File: src/rtl/fft16_ctrl_pkg.sv
// Shared types and constants for the 16-point radix-4 FFT controller.
// The bus carries four complex lanes; each lane is Re(17) in the upper half and Im(17) in the lower half.
package fft16_ctrl_pkg;

  localparam int CPLX_W = 34;
  localparam int LANES  = 4;
  localparam int BUS_W  = LANES * CPLX_W;

  typedef enum logic [1:0] {
    S1    = 2'd0,
    S2    = 2'd1,
    DRAIN = 2'd2
  } state_e;

  // MSB of the butterfly rotation selects the stage.
  localparam logic ROT_S1 = 1'b0;
  localparam logic ROT_S2 = 1'b1;

  function automatic logic [CPLX_W-1:0] lane_of(input logic [BUS_W-1:0] grp,
                                                input logic [1:0]       idx);
    return grp[32'(idx) * CPLX_W +: CPLX_W];
  endfunction

endpackage

File: src/rtl/fft16_tbuf.sv
// 4x136 transpose buffer: rows are written whole, reads gather one lane from every row.
module fft16_tbuf
  import fft16_ctrl_pkg::*;
(
  input  logic             clk,
  input  logic             rst,
  input  logic             wr_en_i,
  input  logic [1:0]       wr_idx_i,
  input  logic [BUS_W-1:0] wr_data_i,
  input  logic [1:0]       rd_lane_i,
  output logic [BUS_W-1:0] rd_data_o
);

  logic [BUS_W-1:0] mem_q [LANES];

  always_ff @(posedge clk or posedge rst) begin
    if (rst) begin
      for (int i = 0; i < LANES; i++) mem_q[i] <= '0;
    end else if (wr_en_i) begin
      mem_q[wr_idx_i] <= wr_data_i;
    end
  end

  // Output lane r comes from row r, so stage-2 input k is stage-1 group k.
  always_comb begin
    rd_data_o = '0;
    for (int r = 0; r < LANES; r++) begin
      rd_data_o[r*CPLX_W +: CPLX_W] = lane_of(mem_q[r], rd_lane_i);
    end
  end

endmodule

File: src/rtl/fft16_ctrl.sv
// Sequencer driving one radix-4 butterfly through both stages of a 16-point FFT frame.
// Optional build macro FFT16_CTRL_FRAME_CNT_EN adds the frame_cnt output.
module fft16_ctrl
  import fft16_ctrl_pkg::*;
(
  input  logic             clk,
  input  logic             rst,
  input  logic             in_valid,
  output logic             in_ready,
  input  logic [BUS_W-1:0] in_data,
  output logic             out_valid,
  input  logic             out_ready,
  output logic [BUS_W-1:0] out_data,
  output logic [1:0]       out_idx,
  output logic             out_last,
  output logic             busy,
  output logic [BUS_W-1:0] bf_calc_in,
  output logic [2:0]       bf_rotation,
  input  logic [BUS_W-1:0] bf_calc_out
`ifdef FFT16_CTRL_FRAME_CNT_EN
  ,
  output logic [7:0]       frame_cnt
`endif
);

  state_e           state_q, state_d;
  logic [1:0]       cnt_q, cnt_d;
  logic             out_valid_q, out_valid_d;
  logic [BUS_W-1:0] out_data_q, out_data_d;
  logic [1:0]       out_idx_q, out_idx_d;
  logic             out_last_q, out_last_d;
  logic             busy_q, busy_d;

  logic             in_accept;
  logic             slot_free;
  logic             out_accept;
  logic [BUS_W-1:0] tbuf_rd;

  assign in_ready   = (state_q == S1);
  assign in_accept  = in_ready && in_valid;
  assign slot_free  = !out_valid_q || out_ready;
  assign out_accept = out_valid_q && out_ready;

  assign out_valid  = out_valid_q;
  assign out_data   = out_data_q;
  assign out_idx    = out_idx_q;
  assign out_last   = out_last_q;
  assign busy       = busy_q;

  fft16_tbuf u_tbuf (
    .clk       (clk),
    .rst       (rst),
    .wr_en_i   (in_accept),
    .wr_idx_i  (cnt_q),
    .wr_data_i (bf_calc_out),
    .rd_lane_i (cnt_q),
    .rd_data_o (tbuf_rd)
  );

  always_comb begin
    bf_calc_in  = '0;
    bf_rotation = '0;
    case (state_q)
      S1: begin
        bf_calc_in  = in_data;
        bf_rotation = {ROT_S1, cnt_q};
      end
      S2: begin
        bf_calc_in  = tbuf_rd;
        bf_rotation = {ROT_S2, cnt_q};
      end
      default: begin
        bf_calc_in  = '0;
        bf_rotation = '0;
      end
    endcase
  end

  always_comb begin
    state_d     = state_q;
    cnt_d       = cnt_q;
    out_valid_d = out_valid_q;
    out_data_d  = out_data_q;
    out_idx_d   = out_idx_q;
    out_last_d  = out_last_q;
    busy_d      = busy_q;
    case (state_q)
      S1: begin
        if (in_valid) begin
          cnt_d  = 2'(cnt_q + 2'd1);
          busy_d = 1'b1;
          if (cnt_q == 2'd3) state_d = S2;
        end
      end
      S2: begin
        // A result may load in the same cycle the previous one is taken.
        if (slot_free) begin
          out_data_d  = bf_calc_out;
          out_idx_d   = cnt_q;
          out_last_d  = (cnt_q == 2'd3);
          out_valid_d = 1'b1;
          cnt_d       = 2'(cnt_q + 2'd1);
          if (cnt_q == 2'd3) state_d = DRAIN;
        end
      end
      DRAIN: begin
        if (out_accept) begin
          out_valid_d = 1'b0;
          cnt_d       = 2'd0;
          busy_d      = 1'b0;
          state_d     = S1;
        end
      end
      default: begin
        state_d = S1;
        cnt_d   = 2'd0;
      end
    endcase
  end

  always_ff @(posedge clk or posedge rst) begin
    if (rst) begin
      state_q     <= S1;
      cnt_q       <= 2'd0;
      out_valid_q <= 1'b0;
      out_data_q  <= '0;
      out_idx_q   <= 2'd0;
      out_last_q  <= 1'b0;
      busy_q      <= 1'b0;
    end else begin
      state_q     <= state_d;
      cnt_q       <= cnt_d;
      out_valid_q <= out_valid_d;
      out_data_q  <= out_data_d;
      out_idx_q   <= out_idx_d;
      out_last_q  <= out_last_d;
      busy_q      <= busy_d;
    end
  end

`ifdef FFT16_CTRL_FRAME_CNT_EN
  logic [7:0] frame_cnt_q;

  always_ff @(posedge clk or posedge rst) begin
    if (rst) begin
      frame_cnt_q <= 8'd0;
    end else if (out_accept && out_last_q) begin
      frame_cnt_q <= 8'(frame_cnt_q + 8'd1);
    end
  end

  assign frame_cnt = frame_cnt_q;
`endif

endmodule

File: config.mk
export PLATFORM = asap7
export DESIGN_NAME = fft16_ctrl
export DESIGN_NICKNAME = d
export VERILOG_FILES = /design/src/rtl/fft16_ctrl_pkg.sv /design/src/rtl/fft16_tbuf.sv /design/src/rtl/fft16_ctrl.sv
export SDC_FILE = /design/constraint.sdc
export NUM_CORES = 1
export LEC_CHECK = 0
export BUFFER_PORTS_ARGS = -buffer_cell BUFx2_ASAP7_75t_R
export CAP_MARGIN = 20
export CORE_AREA = 1 1 42.8 43
export CORNER = TC
export DETAILED_ROUTE_END_ITERATION = 12
export DIE_AREA = 0 0 43.8 44
export MAX_ROUTING_LAYER = M5
export PLACE_DENSITY_LB_ADDON = 0.08
export SKIP_CTS_REPAIR_TIMING = 1
export SLEW_MARGIN = 10
export SYNTH_ARGS = -nofsm -noshare
export SYNTH_HDL_FRONTEND = slang
export SYNTH_SLANG_ARGS = --single-unit
File: constraint.sdc
# times in ps, capacitances in fF
create_clock -name clk -period 2850 [get_ports clk]
set_input_delay 570 -clock clk [delete_from_list [all_inputs] [get_ports clk]]
set_output_delay 570 -clock clk [all_outputs]
set_load 5 [all_outputs]
**Yosys cells after proc, flatten, opt, wreduce, memory -nomap -nowiden**

Index checks and enable logic that the tools add are counted.

- Bits in registers: 689
- Output and inout port bits: 281
- Word-level logic and storage cells: 60

- $add $sub $neg: 1
- $mul: 1
- $lt $le $gt $ge: 2
- Equality and inequality tests: 8
- Shifts and indexed selects: 4
- Muxes and demuxes: 19
- Bitwise gates (word level): 1
- Reduce and logical (&&, ||, !) cells: 13

Operators with widths:

| cell | count |
|---|---|
| $bwmux 544 | 1 |
| $shiftx 136x9->34 | 4 |
| $demux 136 s2 | 1 |
| $pmux 136 s2 | 1 |
| $mux 136 | 1 |
| $mux 2 | 7 |
| $pmux 2 s3 | 2 |
| $reduce_and 3->1 | 3 |
| $ne 2x2->1 const B | 4 |
| $mul 2x5->7 const B | 1 |
| $pmux 3 s2 | 1 |
| $reduce_and 5->1 | 1 |
| $eq 2x2->1 const B | 2 |
| $pmux 1 s2 | 2 |
| $reduce_bool 2->1 | 2 |
| $ge 3x3->1 const B | 1 |
| $logic_and 1x1->1 | 3 |
| $lt 3x1->1 const B | 1 |
| $mux 1 | 3 |
| $not 2->3 | 1 |
| $add 2x1->2 const B | 1 |
| $eq 2x1->1 const B | 1 |
| $logic_not 2->1 | 1 |
| $ne 2x1->1 const B | 1 |
| 3 further kinds | 3 |

**Longest topological paths before layout**

Gate-level depths: netlist of run 1.

- Word-level depth: 6
- Gate-level depth with buffers: 8
- Gate-level depth less buffers: 4

**Modules after synthesis**

A second synthesis of run 1 with hierarchy kept.

- Cells, all modules: 4169
- Area, all modules: 559.741 µm²

Modules (own cells, without submodules):

| module | times used | cells each | area each (µm²) | sequential area each (µm²) |
|---|---|---|---|---|
| fft16_tbuf | 1 | 3084 | 426.450 | 206.220 |
| fft16_ctrl | 1 | 1085 | 133.290 | 54.967 |

**Worst setup path before layout of run 1**

Ideal clock, no wire load.

- Path kind: input port to output port
- From: input port in_data[0]
- To: output port bf_calc_in[0]
- Arrival: 608.9 ps
- Required time: 2280.0 ps
- Setup slack: 1671.1 ps
- Stages on the path: 1
- Path buffers: 0
- Cell sequence: OA211x2

- Word-level cells in the longest chain between the ends: 1

Ends and longest elaborated chain:

| what | line | RTL |
|---|---|---|
| start, declared | fft16_ctrl.sv:10 | `input logic [BUS_W-1:0] in_data,` |
| $pmux 136 s2 | fft16_ctrl.sv:63 | `case (state_q)` |
| end, declared | fft16_ctrl.sv:17 | `output logic [BUS_W-1:0] bf_calc_in,` |

No other way between the ends.

**Worst setup path in the final report of run 1**

- From: input port in_data[17]
- To: output port bf_calc_in[17]

Same word-level chain as after synthesis.

==> results of run 1 <==
synth_stat cells (all sizes together):
cell type	count
OAI21	2
NAND2	753
AOI22	1
OR2	204
AO222	1
OA21	683
NOR2	3
AOI21	1
OA211	410
AO21	6
BUF	292
DFFASRHQN	689
OR4	2
TIEHI	1
AND2	5
INV	420
OR3	142
metal layers:
layer | up-vias | GRT usage [%]
M1 | 13235 | -
M2 | 22252 | 22.2
M3 | 1526 | 21.2
M4 | 319 | 2.23
M5 | 0 | 1.41
M6 | 0 | -
M7 | - | -
final cells by class:
cell class	count	area [um^2]
sequential	689	261
timing repair buffer	606	48.3
multi-input combinational	2213	216
inverter	420	18.5
clock inverter	5	0.379
tap	388	11.3
tie	689	30.1
fill	8733	1140
clock buffer	75	18.4
worst paths after layout:
kind	end	slack [ps]	depth (start not counted)
max reg2reg	u_tbuf.mem_q[146]	2235	8
max in group asynchronous	u_tbuf.mem_q[247]	1847	7
min reg2reg	u_tbuf.mem_q[330]	70	2
max	bf_calc_in[17]	1614	3
min in group asynchronous	out_data[24]	489	2
min	u_tbuf.mem_q[330]	70	2
cells by family (layout without fill, tap and decap cells):
logic type | count (synthesis) | count (layout) | synth area share (%)
flops | 689 | 689 | 50.2
compound gates | 1104 | 1104 | 22.8
other cells | 1 | 689 | 0.00841
buf+inv | 712 | 1106 | 8.26
simple gates | 1109 | 1109 | 18.7
cell usage in the layout, fill, tap and decap left out, drive strengths merged:
master	instances
OA21	683
TIEHI	689
OAI21	2
AO21	6
NOR2	3
OR4	2
AOI21	1
AO222	1
AOI22	1
AND2	5
OA211	410
DFFASRHQN	689
OR2	204
NAND2	753
OR3	142
INV	425
BUF	681
worst register-to-register path, stage delays in order, from the launching register on:
cell	delay, ps
DFFASRHQNx1_ASAP7_75t_R	54
BUFx3_ASAP7_75t_R	58
INVx2_ASAP7_75t_R	49
OR4x1_ASAP7_75t_R	50
BUFx3_ASAP7_75t_R	53
BUFx6f_ASAP7_75t_R	86
BUFx10_ASAP7_75t_R	113
NAND2x1_ASAP7_75t_R	103
OA21x2_ASAP7_75t_R	28
registers in the layout (all words and copies together), names as in the netlist:
signal	flops
u_tbuf.mem_q	544
out_data	136
cnt_q	2
out_idx	2
state_q	2
busy	1
out_last	1
out_valid	1
where the power goes:
part           internal, mW  switching, mW  total [mW]
Combinational         0.443          0.499       0.943
Clock                 0.134          0.108       0.242
Sequential            0.498         0.0855       0.583
Total                  1.07          0.693        1.77
metrics by stage:
step | setup slack, ps | area [um^2] | hold slack (ps)
final | 1614 | 604 | 69.9
after global routing | 1603 | 604 | 71.5
after CTS | 1594 | 601 | 70.2
after detailed placement | 1612 | 583 | 70.0
after global placement | 1611 | 583 | 69.7
after floorplan | 349 | 550 | 69.0
==> results, run 1 <==
- The start point of the worst hold path is u_tbuf.mem_q[330].
- Synthesis instantiated 23 different standard cells from the library.
- Measured along the y axis, the die boundary spans between 40 and 50 um.
- The later pin in the worst-skew pair is clocked with a latency of just over 100 ps.
- The type of the worst setup path is in -> out.
- Wire segments on M4 add up to around 1000 um in the final route.
- The number of primary I/O pins is around 560.
- The width of the die is roughly 44 um.
- Together, buffers and inverters on the worst path number 2.
- The type of element capturing the critical path is an output port.
- At the end of routability-driven placement, the weighted congestion stood at 0.671.
- The maximum clock frequency is ~800 MHz.
- The total area inside the core boundary comes to approximately 1700 um^2.
- STA puts the critical path data required time at 2280 ps.
- For this run, the total global-route usage over all layers was measured as around an eighth.
- The via count of the first global-routing pass came to ~32000.
- The worst flop-to-flop path startpoint is state_q[1].
- TritonCTS built the clock tree.
- For this run, the number of Yosys warnings is 1.
- The die covers 1930 um^2.
- After routing, the total negative slack on setup checks comes to 0 ps.
- Setup violations remaining at the end of the flow were counted as 0.
- The M2 wire length is between 6000 and 7000 um.
- The portion of the post-synthesis area used by sequential elements is about half.
- The final period demand of the worst path is approximately 1200 ps.
- Grouping stages by cell kind, the critical path spends the most delay in buffers and inverters.
- STA classifies the critical path startpoint as a primary input.
- The total via count after detailed routing is around 37000.
- The post-detailed-route DRC marker count is 0.
- In this design, the stage delay of the slowest critical-path cell is 39 ps.
- For this design, the sink count on the clock tree is 689.
- The number of buffers added by the clock tree synthesis step is between 40 and 50.
- The final layout net count is 4939.
- The worst-case clock buffer depth is 3.
- Setup repair after global routing left no endpoint under its margin.
- The first element of the critical path is in_data[17].
- Summed over all cells, the static leakage comes to around 420 nW.
- Global routing finished with a remaining overflow of 0.
- Summed over all layers, the routed wires come to ~16000 um.
- For this run, the number of standard cells in the final layout without fillers is just over 5000.
- The synthesized area divided by synthesized cell count is roughly 0.14 um^2.
- The number of vias per cell after detailed routing is 7.34.
- The clock root buffer is BUFx8_ASAP7_75t_R.
- The worst hold path belongs to the class reg -> reg.
- The number of H-tree branching levels is 2.
- The count of final max-slew check failures is 0.
- After detailed placement, the design holds a cell count of 4999.
- The final setup skew is about 9.4 ps.
- The number of iterations in the first detailed-routing pass is 4.
- The master of the slowest instance on the critical path is OA211x2_ASAP7_75t_R.
- In this run the worst path has a maximum fanout of 1.
- Power spread over the standard cell area amounts to slightly below 3000 nW/um^2.
- Walking the worst path, the cells encountered are BUFx2 -> OA211x2 -> BUFx2.
- The antenna diode count is 0.
- Across the run, the number of max-cap violations was 0.
- Counting every instance in the synthesized netlist gives approximately 3600.
- The most prevalent standard cell on the critical path is BUFx2_ASAP7_75t_R.
- The average detailed-routed wire length per instance is between 3 and 4 um.
- The final number of hold-violating endpoints is 0.
- The top routing layer in use is M5.
- IR analysis of the VDD net gives a maximum drop of slightly below 1 mV.
- The initial cell density of the core is 29.8%.
- Sorting the synthesized cells by area gives the leading types as DFFASRHQNx1_ASAP7_75t_R (50%), OA21x2_ASAP7_75t_R (13%), NAND2x1_ASAP7_75t_R (13%), OA211x2_ASAP7_75t_R (9.2%), INVx1_ASAP7_75t_R (3.5%).
- The growth of design area from synthesis to finish is 16.2%.
- Entering global routing, the biggest net connects roughly 140 pins.
- The number of DRC violations after detailed-routing iteration 0 is around 800.
- The clock-pin slew on the worst setup and hold paths is about 18 ps.
- The number of nets still failing antenna checks after routing is 0.
- The total power after layout is between 1.5 and 2 mW.
- Data on the critical path arrives at its endpoint at between 600 and 700 ps.
- The total half-perimeter wirelength after legalization and detailed placement is 11000 um.
- Measured against its own limit, the worst slew margin works out to a little over an eighth.
- In the finished design, the share of the clock period the worst path needs comes to around 43%.
- After synthesis the netlist holds a flip-flop and latch count of 689.
- The wire length of the first global-routing pass is 22600 um.
- The transition time of the tightest slew-check pin is approximately 280 ps.
- The flow ran to the end, and the final reports show no timing, DRC or antenna violations.
- The standard-cell row count is 155.
- After synthesis the cells add up to 520 um^2.
- Of all cell types, the one taking the most synthesized area is DFFASRHQNx1_ASAP7_75t_R.
- The area share of the leading cell type in the synthesized netlist is 50.2%.
- Wire segments on M3 add up to ~8400 um in the final route.
- The count of buffers added on input and output ports is ~560.
- The fraction of layout instances using a drive strength above 1 is 42.5%.
- The post-route core utilization is approximately 35%.
Power figures use the tool's default switching activity.
==> run 2, diff against run 1 <==
Clock period 2850 ps to 1100 ps, I/O delays scaled along.
==> results, run 2 (synthesized netlist as in run 1, its figures left out) <==
- The flow ran to the end, and the final reports show no timing, DRC or antenna violations.
- In this run the static leakage power is roughly 420 nW.
- Input and output buffers added on the ports amount to around 560.
- The data arrival time of the critical path is 620 ps.
- Counting stages on the worst path, the most repeated cell is OA211x2_ASAP7_75t_R.
- The number of buffers added by the clock tree synthesis step is 43.
- The register with the most flip-flops in the layout has about 540 of them.
- The critical-path maximum fanout is between 100 and 150.
- The first element of the critical path is cnt_q[1].
- The final clock period utilization by the worst path is around three quarters.
- OpenSTA, run right after detailed placement, puts the worst setup slack at approximately 380 ps.
- The clock latency of the later-clocked register in the worst-skew pair is between 100 and 150 ps.
- The area of the placeable core is between 1500 and 2000 um^2.
- The master of the slowest instance on the critical path is INVx3_ASAP7_75t_R.
- Routability-driven placement finished with a final weighted congestion of approximately 0.65.
- The total overflow left after global routing is 0.
- The highest cell delay on the worst timing path is roughly 100 ps.
- In this run, the number of DRC markers left after iteration 0 of detailed routing was ~830.
- The library cell used most frequently in the layout, excluding fill and tap cells, is NAND2x1_ASAP7_75t_R.
- The transition time of the tightest slew-check pin is just over 300 ps.
- Dividing the detail-routed wire length by the instance count gives between 3 and 4 um.
- After detailed routing, the number of remaining DRC violations is 0.
- The final sum of negative setup slack is 0 ps.
- The total via count after detailed routing is just under 40000.
- In the final layout, the share of cells above drive strength 1 is between 40% and 50%.
- Clock-pin slew was measured on the worst setup and hold paths at 16 ps.
- The startpoint identified for the worst hold timing path is u_tbuf.mem_q[387].
- The repair_antennas step left the layout with diodes totalling 0.
- The worst register-to-register path ends at u_tbuf.mem_q[42].
- The first global-routing pass estimated about 24000 um of wire.
- The worst-case IR drop observed on VDD is between 2 and 2.5 mV.
- The worst register-to-register path has a depth of 6.
- The min-delay analysis places its worst path in the category reg -> reg.
- The final layout contains approximately 4900 nets.
- The worst pin sits at a relative slew slack of just over 4%.
- The worst flop-to-flop path startpoint is state_q[1].
- More flip-flops sit in one register than any other, and that register is u_tbuf.mem_q.
- The number of fill cells in the layout is 8650.
- The clock drives a little under 700 sinks.
- Once detail routing completed, the nets flagged for antenna violations numbered 0.
- No sink is reached through more buffers than the 3 on the longest clock path.
- The via count of the first global-routing pass is 32459.
- The count of final max-slew check failures is 0.
- For the final database, setup skew stands at 11.6 ps.
- The type of element capturing the critical path is an output port.
- The worst setup margin is approximately 260 ps.
- Static timing analysis puts the maximum clock frequency at around 1200 MHz.
- Compared with the post-synthesis result, the final layout area differs by 16.4%.
- The type of the worst setup path is reg -> out.
- TritonCTS built the clock tree.
- The number of primary I/O pins is about 560.
- The maximum number of pins on one net before global-route repair is 144.
- The max-capacitance violation count is 0.
- The final number of setup-violating endpoints is 0.
- The number of iterations in the first detailed-routing pass is 5.
- The floorplan has 155 rows.
- The H-tree was split into 2 levels.
- The total half-perimeter wirelength after legalization and detailed placement is roughly 12000 um.
- In the routed layout, each cell is associated on average with a via count of between 7 and 8.
- The worst reg-to-reg setup slack is about 460 ps.
- The final number of hold-violating endpoints is 0.
- For hold timing, the worst endpoint is u_tbuf.mem_q[387].
- The die footprint is between 1500 and 2000 um^2.
- Along the worst hold path, the cell count comes to 2.
- The total routing usage reported by global routing is 13.8%.
- The clock root buffer is BUFx8_ASAP7_75t_R.
- The die is between 40 and 50 um wide.
- The floorplan step set the die height to roughly 44 um.
- At the worst endpoint, the required time is around 880 ps.
- The signal on the critical path passes through BUFx10 -> INVx3 -> BUFx3 -> OA211x2 -> OR3x1 -> OA211x2 -> BUFx2.
- Setup repair after global routing left no endpoint under its margin.
- Leaving out fill and tap cells, the most frequent cells in the layout are NAND2x1_ASAP7_75t_R (752), DFFASRHQNx1_ASAP7_75t_R (689), TIEHIx1_ASAP7_75t_R (689).
- For the finished layout, the period the worst path requires is 840 ps.
- The total detailed-routing wirelength is 17700 um.
- The worst setup path is launched from a flop.
- The initial utilization of the core area, before any placement, comes to between 20% and 30%.
- The ratio of total power to cell area is approximately 7600 nW/um^2.
## run 2: layout make-up
| cell class | instances | area, um^2 | area share (%) |
|---|---|---|---|
| repair buffers | 608 | 50.0 | 8.26 |
| inverters | 420 | 18.6 | 3.08 |
| tie cells | 689 | 30.1 | 4.98 |
| clock inverters | 9 | 0.758 | 0.125 |
| well taps | 388 | 11.3 | 1.87 |
| multi-input cells | 2213 | 216 | 35.7 |
| flip-flops and latches | 689 | 261 | 43.2 |
| clock buffers | 70 | 17.4 | 2.88 |
## run 2: how the worst max path moves through the flow
stage | end | slack [ps] | depth (start not counted)
3_3_place_gp | bf_calc_in[96] | 380 | 7
5_1_grt | bf_calc_in[57] | 248 | 7
6_report | bf_calc_in[54] | 260 | 7
2_1_floorplan | busy | 245 | 1
4_1_cts | bf_calc_in[91] | 262 | 7
3_5_place_dp | bf_calc_in[66] | 381 | 7
## run 2: power by group
group	internal (mW)	switching, mW	leakage (nW)	total (mW)
sequential	1.29	0.231	132	1.52
combinational	1.16	1.32	261	2.48
clock	0.331	0.284	27.5	0.615
## run 2: worst max-delay path, delay by kind of cell, from the launching register on
kind                   cells  cell delay, ps
AO/OA/AOI/OAI              2             120
buffers and inverters      4             255
flip-flops                 1              59
AND/OR/NAND/NOR            1              31
## run 2: through the flow
stage / area, um^2 / hold slack (ps) / total power, mW / instances / utilization (%)
2_1_floorplan: 550 / 69.0 / 3.53 / 4303 / -
6_report: 605 / 69.8 / 4.61 / 5086 / 34.6
4_1_cts: 601 / 70.1 / 4.61 / 5077 / 34.4
3_3_place_gp: 583 / 70.0 / 4.00 / 4998 / 33.4
3_5_place_dp: 583 / 70.0 / 3.99 / 4998 / 33.4
5_1_grt: 605 / 71.2 / 4.77 / 5086 / 34.6
## run 2: layer usage
layer | GRT usage (%) | up-vias | wire length [um]
M3 | 22.9 | 1956 | 9060
M5 | 1.88 | 0 | 471
M1 | - | 13237 | -
M4 | 2.95 | 339 | 1430
M7 | - | - | 0
M2 | 23.9 | 23192 | 6730
M6 | - | 0 | 0
==> run 3, diff against run 2 <==
Clock period 1100 ps to 790 ps, I/O delays scaled along.
==> results, run 3 (synthesized netlist as in run 1, its figures left out) <==
- The run finished with clean final reports.
- The post-route core utilization is 34.7%.
- The worst hold path belongs to the class in -> async.
- The data arrival time of the critical path is between 500 and 600 ps.
- The final clock period utilization by the worst path is between 80% and 90%.
- Entering global routing, the biggest net connects ~140 pins.
- Among all stages on the critical path, the largest delay is contributed by DFFASRHQNx1_ASAP7_75t_R.
- The final period demand of the worst path is about 690 ps.
- The number of vias per cell after detailed routing is approximately 7.4.
- The maximum clock frequency is 1450 MHz.
- The worst hold slack across all endpoints is about 63 ps.
- The first TritonRoute pass finished after 4 iterations.
- The instance area at placement is between 500 and 600 um^2.
- The total via count after detailed routing is ~38000.
- u_tbuf.mem_q holds more flip-flops than any other register.
- TritonCTS built the clock tree.
- The detail route stage leaves a number of antenna-violating nets equal to 0.
- The floorplan step defined a die boundary enclosing a little under 2000 um^2.
- The antenna diode count is 0.
- Power spread over the standard cell area amounts to 10500 nW/um^2.
- The first global-routing pass estimated between 20000 and 25000 um of wire.
- The total routing usage reported by global routing is 13.1%.
- Measured against its own limit, the worst slew margin works out to 14.7%.
- The initial cell density of the core is about 30%.
- The critical-path maximum fanout is between 100 and 150.
- The design draws roughly 6.4 mW.
- The kind of cell with the highest combined delay along the critical path is compound AO/OA/AOI/OAI gates.
- The highest cell delay on the worst timing path is 105 ps.
- The transition time of the tightest slew-check pin is 273 ps.
- The post-place setup slack is ~240 ps.
- The final sum of negative setup slack is 0 ps.
- Compared with the post-synthesis result, the final layout area differs by 16.6%.
- The clock-pin slew on the worst setup and hold paths is approximately 16 ps.
- The flip-flop count of the largest register after layout is 544.
- The via count of the first global-routing pass is between 30000 and 40000.
- The count of final max-slew check failures is 0.
- The cell leakage power is approximately 420 nW.
- The port buffer count is 556.
- The final number of setup-violating endpoints is 0.
- Wires add up to ~17000 um.
- The clock reaches the later pin of the worst-skew pair after 105 ps.
- During I/O placement, the number of pins put on the boundary was ~560.
- The type of the worst setup path is reg -> out.
- The top routing layer in use is M5.
- For this block, the initial DRC count from the detailed router was a little over 900.
- The worst path meets setup with slightly above 100 ps of slack.
- The number of buffers added by the clock tree synthesis step is 45.
- The wire length on M3 is approximately 8900 um.
- After routing the design area is roughly 600 um^2.
- The post-detailed-route DRC marker count is 0.
- Of the cells placed in the final design, the portion with a size suffix greater than 1 is ~43%.
- CTS placed an instance of BUFx8_ASAP7_75t_R at the clock tree root.
- For this design, the sink count on the clock tree is ~690.
- The area of the placeable core is between 1500 and 2000 um^2.
- The clock tree synthesis step divided the H-tree into 2 levels.
- Counting stages on the worst path, the most repeated cell is OA211x2_ASAP7_75t_R.
- The type of element capturing the critical path is an output port.
- The most common library cell in the layout ignoring fill and taps is NAND2x1_ASAP7_75t_R.
- The final layout net count is ~5000.
- The final number of hold-violating endpoints is 0.
- The cell total after placement is between 5000 and 6000.
- The routed length on M4 is 1070 um.
- In the layout the commonest cells are NAND2x1_ASAP7_75t_R (752), DFFASRHQNx1_ASAP7_75t_R (689), TIEHIx1_ASAP7_75t_R (689).
- The data required time of the worst path is 632 ps.
- The die is between 40 and 50 um tall.
- The M2 wire length is between 6000 and 7000 um.
- The critical path goes through BUFx3 -> BUFx10 -> OA211x2 -> OR3x1 -> OA211x2 -> BUFx2.
- The routability congestion estimate is between 0.6 and 0.7.
- For the final database, setup skew stands at slightly above 10 ps.
- For this run, the number of standard cells in the final layout without fillers is 5103.
- The standard-cell row count is ~160.
- The count of buffer and inverter cells on the critical path is 3.
- The average detailed-routed wire length per instance is 3.28 um.
- The overflow left after global routing is 0.
- The worst-case clock buffer depth is 3.
- The maximum VDD drop is around 4.2 mV.
- STA classifies the critical path startpoint as a flop.
- The max-capacitance violation count is 0.
- Setup repair after global routing left no endpoint under its margin.
- The width of the die is ~44 um.
- The total half-perimeter wirelength after legalization and detailed placement is roughly 12000 um.
==> run 3: cell types whose count changed in the layout (fill, tap and decap cells not counted), sizes merged <==
| cell | previous run | this run |
|---|---|---|
| BUF | 678 | 696 |
| INV | 429 | 428 |
==> run 3: path summary, 6_finish.rpt <==
| check | startpoint | endpoint | slack [ps] | depth (start not counted) |
|---|---|---|---|---|
| max | cnt_q[0] | bf_calc_in[114] | 102 | 6 |
| min | rst | out_data[25] | 63 | 2 |
| max reg2reg | cnt_q[0] | u_tbuf.mem_q[4] | 248 | 7 |
| min reg2reg | u_tbuf.mem_q[315] | u_tbuf.mem_q[315] | 70 | 2 |
| max in group asynchronous | rst | out_data[68] | 473 | 4 |
| min in group clk | u_tbuf.mem_q[315] | u_tbuf.mem_q[315] | 70 | 2 |
==> run 3: cell type report <==
type | instances | area (um^2)
fill | 8736 | 1140
sequential | 689 | 261
multi-input combinational | 2213 | 216
timing repair buffer | 624 | 50.4
tie | 689 | 30.1
inverter | 420 | 18.7
clock buffer | 72 | 18.0
tap | 388 | 11.3
clock inverter | 8 | 0.787
==> run 3: where the power goes <==
group          switching (mW)  total (mW)  internal (mW)
sequential              0.325        2.12           1.80
clock                   0.397       0.871          0.474
combinational            1.79        3.40           1.61
total                    2.52        6.39           3.88
==> run 3: layer usage <==
| metal | track usage [%] | vias up |
|---|---|---|
| M6 | - | 0 |
| M5 | 1.54 | 0 |
| M7 | - | - |
| M3 | 22.6 | 1632 |
| M4 | 2.33 | 315 |
| M2 | 22.3 | 22623 |
| M1 | - | 13272 |
